[config.mk]
export PLATFORM = ihp-sg13g2
export DESIGN_NAME = text_console
export DESIGN_NICKNAME = d
export VERILOG_FILES = /design/src/rtl/text_console.sv
export SDC_FILE = /design/constraint.sdc
export NUM_CORES = 1
export LEC_CHECK = 0
export BUFFER_PORTS_ARGS = -buffer_cell sg13g2_buf_4
export CELL_PAD_IN_SITES_DETAIL_PLACEMENT = 0
export CELL_PAD_IN_SITES_GLOBAL_PLACEMENT = 1
export CORE_MARGIN = 30
export CORE_UTILIZATION = 46
export DETAILED_ROUTE_END_ITERATION = 12
export PLACE_DENSITY = 0.87
export SYNTH_ARGS = -nofsm -noshare
export SYNTH_HDL_FRONTEND = slang
export SYNTH_SLANG_ARGS = --single-unit
[constraint.sdc]
create_clock -name clk -period 1.9 [get_ports clk]
set_clock_uncertainty 0.05 [all_clocks]
set_input_delay 0.285 -clock clk [delete_from_list [all_inputs] [get_ports clk]]
set_output_delay 0.285 -clock clk [all_outputs]
set_load 0.01 [all_outputs]
[src/rtl/text_console.sv]
// Character-stream front end for the text-mode VGA block.
// Accepts one byte per handshake, tracks a logical cursor and emits
// registered cell writes, hardware scroll with bottom-row clear, and
// full-screen clear.
module text_console #(
    parameter int unsigned COLS       = 160,
    parameter int unsigned ROWS       = 45,
    parameter logic [7:0]  BLANK_CHAR = 8'h20
) (
    input  logic        clk,
    input  logic        rst,
    input  logic [7:0]  char_data,
    input  logic        char_valid,
    output logic        char_ready,
    input  logic [11:0] fg_color,
    input  logic [11:0] bg_color,
    output logic [7:0]  write_posx,
    output logic [5:0]  write_posy,
    output logic [31:0] write_value,
    output logic        write_enable,
    output logic [5:0]  v_offset
);

    typedef enum logic [1:0] {
        ST_CLEAR_ALL,
        ST_IDLE,
        ST_CLEAR_ROW
    } state_t;

    localparam logic [7:0] COL_LAST = 8'(COLS - 1);
    localparam logic [5:0] ROW_LAST = 6'(ROWS - 1);
    localparam logic [6:0] ROWS_W7  = 7'(ROWS);

    localparam logic [7:0] CH_BS = 8'h08;
    localparam logic [7:0] CH_LF = 8'h0A;
    localparam logic [7:0] CH_FF = 8'h0C;
    localparam logic [7:0] CH_CR = 8'h0D;

    state_t      state_q, state_d;
    logic [7:0]  col_q, col_d;
    logic [5:0]  row_q, row_d;
    logic [5:0]  voff_q, voff_d;
    logic [7:0]  cx_q, cx_d;
    logic [5:0]  cy_q, cy_d;
    logic [11:0] fg_q, fg_d;
    logic [11:0] bg_q, bg_d;
    logic        we_q, we_d;
    logic [7:0]  px_q, px_d;
    logic [5:0]  py_q, py_d;
    logic [31:0] val_q, val_d;

    logic        advance;
    logic [5:0]  phys_cur;
    logic [5:0]  phys_bot;

    // Logical-to-physical row mapping: 7-bit sum, then one conditional subtract.
    function automatic logic [5:0] phys(input logic [5:0] r, input logic [5:0] off);
        logic [6:0] sum;
        sum = {1'b0, r} + {1'b0, off};
        if (sum >= ROWS_W7) begin
            sum = sum - ROWS_W7;
        end
        return sum[5:0];
    endfunction

    assign phys_cur     = phys(row_q, voff_q);
    assign phys_bot     = phys(ROW_LAST, voff_q);

    assign char_ready   = (state_q == ST_IDLE);
    assign write_enable = we_q;
    assign write_posx   = px_q;
    assign write_posy   = py_q;
    assign write_value  = val_q;
    assign v_offset     = voff_q;

    // Next-state, cursor, scroll and cell-write decode.
    always_comb begin
        state_d = state_q;
        col_d   = col_q;
        row_d   = row_q;
        voff_d  = voff_q;
        cx_d    = cx_q;
        cy_d    = cy_q;
        fg_d    = fg_q;
        bg_d    = bg_q;
        we_d    = 1'b0;
        px_d    = px_q;
        py_d    = py_q;
        val_d   = val_q;
        advance = 1'b0;

        unique case (state_q)
            ST_CLEAR_ALL: begin
                we_d  = 1'b1;
                px_d  = cx_q;
                py_d  = cy_q;
                val_d = {fg_q, bg_q, BLANK_CHAR};
                if (cx_q == COL_LAST) begin
                    cx_d = '0;
                    if (cy_q == ROW_LAST) begin
                        cy_d    = '0;
                        col_d   = '0;
                        row_d   = '0;
                        voff_d  = '0;
                        state_d = ST_IDLE;
                    end else begin
                        cy_d = cy_q + 6'd1;
                    end
                end else begin
                    cx_d = cx_q + 8'd1;
                end
            end

            ST_IDLE: begin
                if (char_valid) begin
                    case (char_data)
                        CH_LF: begin
                            col_d   = '0;
                            advance = 1'b1;
                        end
                        CH_CR: begin
                            col_d = '0;
                        end
                        CH_BS: begin
                            if (col_q != '0) begin
                                col_d = col_q - 8'd1;
                            end
                        end
                        CH_FF: begin
                            cx_d    = '0;
                            cy_d    = '0;
                            fg_d    = fg_color;
                            bg_d    = bg_color;
                            state_d = ST_CLEAR_ALL;
                        end
                        default: begin
                            we_d  = 1'b1;
                            px_d  = col_q;
                            py_d  = phys_cur;
                            val_d = {fg_color, bg_color, char_data};
                            if (col_q == COL_LAST) begin
                                col_d   = '0;
                                advance = 1'b1;
                            end else begin
                                col_d = col_q + 8'd1;
                            end
                        end
                    endcase

                    // The glyph above was already written through the old
                    // offset; the scroll only redirects later writes.
                    if (advance) begin
                        if (row_q < ROW_LAST) begin
                            row_d = row_q + 6'd1;
                        end else begin
                            voff_d  = (voff_q == ROW_LAST) ? 6'd0 : voff_q + 6'd1;
                            fg_d    = fg_color;
                            bg_d    = bg_color;
                            cx_d    = '0;
                            state_d = ST_CLEAR_ROW;
                        end
                    end
                end
            end

            ST_CLEAR_ROW: begin
                we_d  = 1'b1;
                px_d  = cx_q;
                py_d  = phys_bot;
                val_d = {fg_q, bg_q, BLANK_CHAR};
                if (cx_q == COL_LAST) begin
                    cx_d    = '0;
                    state_d = ST_IDLE;
                end else begin
                    cx_d = cx_q + 8'd1;
                end
            end

            default: begin
                state_d = ST_CLEAR_ALL;
            end
        endcase
    end

    // State register; reset restarts a full clear with freshly sampled colours.
    always_ff @(posedge clk) begin
        if (rst) begin
            state_q <= ST_CLEAR_ALL;
            col_q   <= '0;
            row_q   <= '0;
            voff_q  <= '0;
            cx_q    <= '0;
            cy_q    <= '0;
            fg_q    <= fg_color;
            bg_q    <= bg_color;
            we_q    <= 1'b0;
            px_q    <= '0;
            py_q    <= '0;
            val_q   <= '0;
        end else begin
            state_q <= state_d;
            col_q   <= col_d;
            row_q   <= row_d;
            voff_q  <= voff_d;
            cx_q    <= cx_d;
            cy_q    <= cy_d;
            fg_q    <= fg_d;
            bg_q    <= bg_d;
            we_q    <= we_d;
            px_q    <= px_d;
            py_q    <= py_d;
            val_q   <= val_d;
        end
    end

endmodule

==> impl_metrics.json, run 1 <==
{
  "rows": 42,
  "status": "complete, but fails checks",
  "synthMuxAreaShare_pct": 4.15,
  "avgSynthCellArea_um2": 14.8,
  "grtUsageTotal_pct": 6.75,
  "path_common_cell": "or3_1",
  "path_cells": "or2_1 -> a221oi_1 -> or3_1 -> and3_2 -> nor4_2 -> or3_1 -> o21ai_1 -> nand4_1 -> nand3_1",
  "synth_xor_area_share_pct": 3.07,
  "clk_pin_slew_ns": 0.03,
  "dr.pass1.iters": 4,
  "hold_class": "in2reg",
  "dp_hpwl_um": 19600,
  "crit_type": "reg2reg",
  "synth.yosys.seq_area_share_pct": 44.4,
  "synth_common_cells": "a21oi_1 (116), dfrbpq_1 (107), nand2_1 (107)",
  "synth_flop_cell": "dfrbpq_1",
  "clockBufferDepth": 2,
  "ys_warn_count": 1,
  "via_per_inst": 5.65,
  "die_h_um": 220,
  "grt_overflow": 0,
  "yosysUniqueCellTypes": 39,
  "fin_nets": 1060,
  "worstSetupStartpointType": "flop",
  "final.period_utilization_pct": 92.1,
  "routabilityCongestion": 0.492,
  "start_util_pct": 46.5,
  "worst_ep_arrival_time_ns": 1.87,
  "tns_ns": 0,
  "relSlewSlack_pct": 88.5,
  "core_area_mm2": 0.0254,
  "synth-seq-cells": 107,
  "drcViolationCount": 0,
  "slew_violations": 0,
  "fmax_mhz": 571,
  "cts_hold_buffers": 0,
  "wl_um": 24200,
  "cts-root-buf": "buf_8",
  "grt_max_degree": 17,
  "violations": "max-fanout violations",
  "setup_viol": 0,
  "dieArea_mm2": 0.0485,
  "synth_top_area_share_pct": 44.4,
  "port_buffers": 88,
  "grt_pass1_wl_um": 38300,
  "critical-path-slowest-cell": "a221oi_1",
  "p_leak_nw": 742,
  "ioPinCount": 89,
  "numCtsBuffers": 17,
  "num_antenna_cells": 0,
  "synthTopCellsByArea": "dfrbpq_1 (44%), a21oi_1 (8.9%), nand2_1 (6.6%)",
  "hold_viol_final": 0,
  "drv_fanout": 1,
  "drive_gt1_share_pct": 12.7,
  "drt_iter0_drc": 272,
  "yosys.area.top_type": "dfrbpq_1",
  "worst_slew_pin_slew_ns": 0.289,
  "worstSkewPairLatency_ns": 0.30,
  "crit_fanout": 7,
  "rsz0062_at_grt": "no",
  "via_count": 5812,
  "synth.cell_area_mm2": 0.0118,
  "cp-end-kind": "flop",
  "crit_path_start": "row_q[1]",
  "cts_tree": "done",
  "crit_path_max_incr_delay_ns": 0.24,
  "tap-cell-count": 0,
  "cp.buffers_inverters": 0,
  "finalWorstPathRequiredPeriod_ns": 1.75,
  "finalPower_mw": 5.38,
  "r2r-start": "row_q[1]",
  "p_per_area_mw_per_mm2": 367,
  "htreeDepth": 4,
  "synth-simple-area-share_pct": 24.6,
  "yosysMostFrequentCell": "a21oi_1",
  "min_from": "char_data[4]",
  "synth_compound_area_share_pct": 17.2,
  "maxCapViolCount": 0,
  "worst_ep_required_time_ns": 2.02,
  "wl_per_cell_um": 23.5,
  "cpLargestDelayFamily": "simple AND/OR/NAND/NOR gates",
  "netlist_instances": 795,
  "drtAntennaViolNets": 0,
  "die_x_um": 220,
  "cts.sinks": 107,
  "ir_drop_v": 0.00580,
  "synth_comb_area_leader": "simple AND/OR/NAND/NOR gates",
  "grt_pass1_vias": 5933,
  "syn_to_final_growth_pct": 24.0,
  "antenna_found_initial": 0
}
metrics by stage:
stage / hold WS, ns / instances / instance area [µm²] / util, % / worst slack [ns]
3_3_place_gp: 0.248 / 1004 / 13800 / 54.6 / 0.0837
6_report: 0.113 / 1028 / 14600 / 57.7 / 0.149
2_1_floorplan: 0.249 / 901 / 12600 / - / 0.253
3_5_place_dp: 0.249 / 1004 / 13800 / 54.6 / 0.0160
4_1_cts: 0.0978 / 1026 / 14600 / 57.6 / 0.112
5_1_grt: 0.0967 / 1028 / 14600 / 57.7 / 0.000991
final timing paths:
kind / to / slack, ns / cells after the start
min: write_value[4] / 0.11 / 3
max reg2reg: write_posy[2] / 0.15 / 9
max: write_posy[2] / 0.15 / 9
min reg2reg: write_value[19] / 0.26 / 2
routing by layer:
layer	track usage (%)	routed length (µm)
Metal4	0.0360	907
Metal5	0	12
Metal2	17.1	12700
Metal3	10.6	10600
layout by cell type (no fill, tap or decap), drive strengths merged:
cell type / count
nor3: 14
or3: 6
nand3: 24
nor2b: 7
tiehi: 107
dfrbpq: 107
nand3b: 7
a21oi: 119
nand4: 11
a21o: 8
and4: 6
a221oi: 8
a22oi: 17
mux2: 27
and2: 18
nor2: 94
inv: 26
buf: 190
or4: 1
or2: 7
xor2: 9
nand2b: 13
nand2: 109
o21ai: 59
nor4: 12
and3: 6
xnor2: 16
cell type report:
cell class / count / area, µm²
Clock inverter: 5 / 27.2
Fill cell: 1461 / 10700
Multi-Input combinational cell: 598 / 5790
Sequential cell: 107 / 5240
Timing Repair Buffer: 173 / 1940
Tie cell: 107 / 777
Clock buffer: 17 / 749
Inverter: 21 / 118
sequential cells by signal, summed over array words and instances, names as in the netlist:
name / count
bg_q: 12
col_q: 8
cx_q: 8
cy_q: 6
fg_q: 12
row_q: 6
state_q: 2
v_offset: 6
write_enable: 1
write_posx: 8
write_posy: 6
write_value: 32
logic make-up (layout without fill, tap and decap cells):
logic type,Yosys count,after routing
flip-flops,107,107
XOR/XNOR,25,25
AND/OR/NAND/NOR,335,335
other,1,107
AO/OA/AOI/OAI,211,211
buffers and inverters,89,216
multiplexers,27,27
tightest hold or removal path, cell delays in order:
cell     delay (ns)
buf_4          0.06
nand2_1        0.03
a21oi_1        0.05
power breakdown:
group	internal, mW	total (mW)	switching [mW]
logic	0.145	0.280	0.134
registers	3.14	3.18	0.0324
clock network	1.27	1.92	0.656
timing repair:
| item | CTS | global route |
|---|---|---|
| endpoints found under the hold margin | 0 | 0 |
| setup buffers | 0 | 2 |
| setup endpoints to repair | 0 | 20 |
| resized for setup | 0 | 2 |
Power figures use the tool's default switching activity.
==> run 2: changes to the inputs <==
Settings changed: CORE_UTILIZATION 46 to 42, PLACE_DENSITY 0.87 to 0.84.
Clock period 1.9 ns to 1.45 ns, I/O delays scaled along.
==> impl_metrics.json, run 2 (synthesis gave the netlist of run 1 again) <==
{
  "metal4WireLength_um": 637,
  "ioPinCount": 89,
  "antenna_found_initial": 0,
  "clockBufferDepth": 2,
  "finalWorstPathRequiredPeriod_ns": 1.60,
  "ir_drop_v": 0.0252,
  "slew_violations": 0,
  "dp_hpwl_um": 21200,
  "syn_to_final_growth_pct": 37.4,
  "htreeDepth": 4,
  "drive_gt1_share_pct": 18.6,
  "tap-cell-count": 0,
  "num_antenna_cells": 0,
  "timing.hold.ws_ns": 0.0373,
  "grt_max_degree": 17,
  "rows": 44,
  "worst_slew_pin_slew_ns": 0.277,
  "grtUsageTotal_pct": 6.86,
  "crit_path_start": "v_offset[1]",
  "grt_pass1_wl_um": 41400,
  "min_from": "rst",
  "routabilityCongestion": 0.504,
  "cp-end-kind": "flop",
  "r2r-start": "v_offset[1]",
  "grt_overflow": 0,
  "numCtsBuffers": 17,
  "worstSetupStartpointType": "flop",
  "crit_fanout": 5,
  "worst_ep_arrival_time_ns": 1.71,
  "drt_iter0_drc": 275,
  "rsz0062_at_grt": "yes",
  "p_per_area_mw_per_mm2": 443,
  "drv_fanout": 1,
  "fin_nets": 1195,
  "cts-root-buf": "buf_8",
  "core_area_mm2": 0.0278,
  "die_h_um": 228,
  "worstSkewPairLatency_ns": 0.30,
  "mostFrequentLayoutCells": "buf_1 (180), tiehi (107), a21oi_1 (104)",
  "start_util_pct": 42.5,
  "ff_latch_area_mm2": 0.00526,
  "drt-metal2-wl_um": 14000,
  "hold_class": "in2reg",
  "maxCapViolCount": 0,
  "port_buffers": 88,
  "grt_pass1_vias": 6628,
  "n_fill_cell": 1547,
  "via_count": 6405,
  "wl_per_cell_um": 22.7,
  "status": "complete, but fails checks",
  "hold_viol_final": 0,
  "drtAntennaViolNets": 0,
  "die_x_um": 228,
  "dieArea_mm2": 0.0518,
  "largest_register_ffs": 32,
  "via_per_inst": 5.47,
  "crit_type": "reg2reg",
  "dr.pass1.iters": 4,
  "cts.sinks": 107,
  "fmax_mhz": 625,
  "worst_slack_ns": -0.151,
  "wl_um": 26600,
  "multi_input_area_mm2": 0.00596,
  "setup_viol": 53,
  "layout_commonest_cell": "buf_1",
  "worst_ep_required_time_ns": 1.56,
  "clk_pin_slew_ns": 0.03,
  "drcViolationCount": 0,
  "wl_metal3_um": 12000,
  "finalPower_mw": 7.18,
  "relSlewSlack_pct": 89.0,
  "post-route-util_pct": 58.4,
  "p_leak_nw": 822,
  "cts_tree": "done",
  "violations": "max-fanout violations, negative setup slack",
  "final.period_utilization_pct": 110
}
==> run 2: changes by cell type in the layout (fill, tap and decap cells not counted), sizes merged <==
cell / change
buf: +144
==> run 2: critical path, cell delays in order (launching register included) <==
cell	delay, ns
dfrbpq_2	0.21
buf_1	0.12
nor2_2	0.07
or3_1	0.16
and3_2	0.11
and3_2	0.12
nor4_2	0.18
or3_1	0.21
xnor2_1	0.11
a221oi_1	0.14
==> run 2: layout make-up <==
type	count	share of cell area, %
sequential	107	32.4
timing repair buffer	308	20.1
clock inverter	5	0.168
multi-input combinational	598	36.7
clock buffer	26	5.02
tie	107	4.79
inverter	21	0.749
==> run 2: worst paths after layout <==
path,to,slack [ns],depth (start not counted)
max,write_posy[0],-0.15,9
min,write_value[8],0.04,2
max reg2reg,write_posy[0],-0.15,9
min reg2reg,write_value[2],0.25,2
==> run 2: per-layer routing <==
layer   up-vias  GRT usage, %  share of wire [%]
Metal1     3457             -                  -
Metal2     2845          16.4                 53
Metal3      103          11.4                 45
Metal4        0         0.102                2.4
Metal5        -             0                  0
==> run 2: power by group <==
group,switching [mW],internal (mW)
registers,0.0427,4.12
logic,0.188,0.212
clock network,0.888,1.73
==> run 2: timing repair <==
item | CTS | global route
setup endpoints to repair | 56 | 97
endpoints found under the hold margin | 0 | 0
hold buffers | 0 | 0
gates resized for setup | 47 | 33
pin swaps | 41 | 33
setup buffers | 21 | 15
==> run 2: through the flow <==
stage	std cells	setup slack, ns	area, µm²	setup TNS (ns)
5_1_grt	1172	-0.254	16200	-8.75
2_1_floorplan	901	-0.147	12700	-3.23
6_report	1172	-0.151	16200	-4.51
3_5_place_dp	1113	-0.239	14800	-15.89
4_1_cts	1163	-0.145	16000	-2.07
3_3_place_gp	1113	-0.228	14800	-14.86
==> run 3: changes to the inputs <==
Settings changed: CAP_MARGIN set to 0, CORE_ASPECT_RATIO set to 1.75, PLACE_DENSITY 0.84 to not set, PLACE_DENSITY_LB_ADDON set to 0.15.
==> impl_metrics.json, run 3 (synthesis gave the netlist of run 1 again) <==
{
  "status": "complete, but fails checks",
  "violations": "max-fanout violations, negative setup slack",
  "worst_ep_required_time_ns": 1.58,
  "worst_ep_arrival_time_ns": 1.91,
  "timing.hold.ws_ns": 0.0567,
  "grt_max_degree": 17,
  "wl_per_cell_um": 25.5,
  "start_util_pct": 42.7,
  "cts_tree": "done",
  "die_h_um": 282,
  "tns_ns": -5.03,
  "slew_violations": 0,
  "worst_slew_pin_slew_ns": 0.335,
  "drtAntennaViolNets": 0,
  "cts.sinks": 107,
  "crit_fanout": 5,
  "clk_pin_slew_ns": 0.03,
  "critical-path-slowest-cell": "a221oi_1",
  "cpLargestDelayFamily": "simple AND/OR/NAND/NOR gates",
  "r2r_end": "write_posy[2]",
  "setup_viol": 54,
  "crit_path_start": "v_offset[1]",
  "mostFrequentLayoutCells": "buf_1 (186), tiehi (107), nand2_1 (101)",
  "crit_type": "reg2reg",
  "cp-endpoint": "write_posy[2]",
  "dp_hpwl_um": 24500,
  "drive_gt1_share_pct": 19.7,
  "crit_path_max_incr_delay_ns": 0.30,
  "via_count": 6871,
  "dr.pass1.iters": 4,
  "clockBufferDepth": 2,
  "drt_iter0_drc": 440,
  "grt_pass1_vias": 6420,
  "fin_nets": 1215,
  "worstSetupStartpointType": "flop",
  "via_per_inst": 5.76,
  "numCtsBuffers": 17,
  "port_buffers": 88,
  "grtUsageTotal_pct": 7.62,
  "worstSkewPairLatency_ns": 0.30,
  "drcViolationCount": 0,
  "post-route-util_pct": 59.6,
  "wl_metal3_um": 10800,
  "metal4WireLength_um": 1950,
  "fmax_mhz": 560,
  "worst_slack_ns": -0.336,
  "ioPinCount": 89,
  "wl_um": 30400,
  "drv_fanout": 1,
  "final.period_utilization_pct": 123,
  "num_antenna_cells": 0,
  "path_common_cell": "nor4_2",
  "dieArea_mm2": 0.0526,
  "maxCapViolCount": 0,
  "p_leak_nw": 795,
  "cp_num_cells": 10,
  "largest_register_ffs": 32,
  "path_cells": "or2_1 -> a221oi_1 -> o21ai_1 -> and3_2 -> nor4_2 -> nor4_2 -> buf_2 -> nor3_1 -> nand4_1 -> nand3_1",
  "r2r_cells": 10,
  "die_x_um": 187,
  "drt-metal2-wl_um": 17700,
  "grt_pass1_wl_um": 45300,
  "layout_commonest_cell": "buf_1",
  "grt_overflow": 0,
  "ir_drop_v": 0.0201,
  "cts-root-buf": "buf_8",
  "r2r-start": "v_offset[1]",
  "n_fill_cell": 1543,
  "tap-cell-count": 0,
  "hold_viol_final": 0,
  "r2r_slack_ns": -0.34,
  "rsz0062_at_grt": "yes",
  "syn_to_final_growth_pct": 39.8,
  "cp.buffers_inverters": 1,
  "relSlewSlack_pct": 86.6,
  "hold_class": "in2reg",
  "rows": 58,
  "cp-end-kind": "flop",
  "antenna_found_initial": 0,
  "routabilityCongestion": 0.526,
  "core_area_mm2": 0.0277,
  "finalWorstPathRequiredPeriod_ns": 1.79,
  "htreeDepth": 4,
  "p_per_area_mw_per_mm2": 438
}
run 3: changes by cell type in the layout (fill, tap and decap cells not counted), moves of 2 or more:
| cell | change |
|---|---|
| buf_1 | +6 |
| nand2_1 | +3 |
| buf_2 | +7 |
| buf_8 | +6 |
| and2_2 | +2 |
| a21oi_1 | -5 |
| a21oi_2 | +5 |
| nand2_2 | -3 |
| and2_1 | -2 |
run 3: worst min path at each step:
stage / cells after the start / startpoint / to / slack [ns]
global placement: 2 / write_value[2] / write_value[2] / 0.24
detailed placement: 2 / write_value[12] / write_value[12] / 0.25
finish: 3 / char_data[7] / write_value[7] / 0.06
floorplan: 2 / write_value[2] / write_value[2] / 0.25
global route: 2 / bg_color[3] / bg_q[3] / 0.03
CTS: 3 / char_data[7] / write_value[7] / 0.04
run 3: final cells by class:
type                       instances  area (µm²)  area share (%)
inverter                          21         118           0.715
timing repair buffer             328        3530            21.4
sequential                       107        5260            31.9
clock buffer                      26         815            4.94
clock inverter                     5        27.2           0.165
multi-input combinational        598        5980            36.2
tie                              107         777            4.71
run 3: power by group:
group | internal (mW) | total (mW) | switching (mW)
clock | 1.73 | 2.66 | 0.924
combinational | 0.217 | 0.412 | 0.195
sequential | 4.12 | 4.16 | 0.0424
run 3: worst register-to-register path: stages (launching register included):
cell,delay (ns)
dfrbpq_2,0.20
or2_1,0.11
a221oi_1,0.30
o21ai_1,0.15
and3_2,0.15
nor4_2,0.18
nor4_2,0.10
buf_2,0.10
nor3_1,0.12
nand4_1,0.15
nand3_1,0.06
run 3: metal layers:
metal   up-vias  global-route usage [%]  share of wire [%]
Metal1     3497                       -                  -
Metal4        0                   0.298                6.4
Metal5        -                       0                  0
Metal2     3095                    21.8                 58
Metal3      279                    9.59                 35
run 3: metrics by stage:
| step | cells | setup slack, ns | area [µm²] | power (mW) |
|---|---|---|---|---|
| 4_1_cts | 1186 | -0.223 | 16300 | 7.28 |
| 2_1_floorplan | 901 | -0.147 | 12700 | 4.39 |
| 3_3_place_gp | 1132 | -0.281 | 15100 | 4.58 |
| 3_5_place_dp | 1132 | -0.351 | 15100 | 4.59 |
| 5_1_grt | 1192 | -0.401 | 16500 | 7.45 |
| 6_report | 1192 | -0.336 | 16500 | 7.23 |
run 3: repair_timing:
action | 4_1_cts | 5_1_grt
setup buffers | 26 | 15
endpoints found under the setup margin | 58 | 90
resized for setup | 43 | 44
pin swaps | 50 | 36
hold buffers | 0 | 0
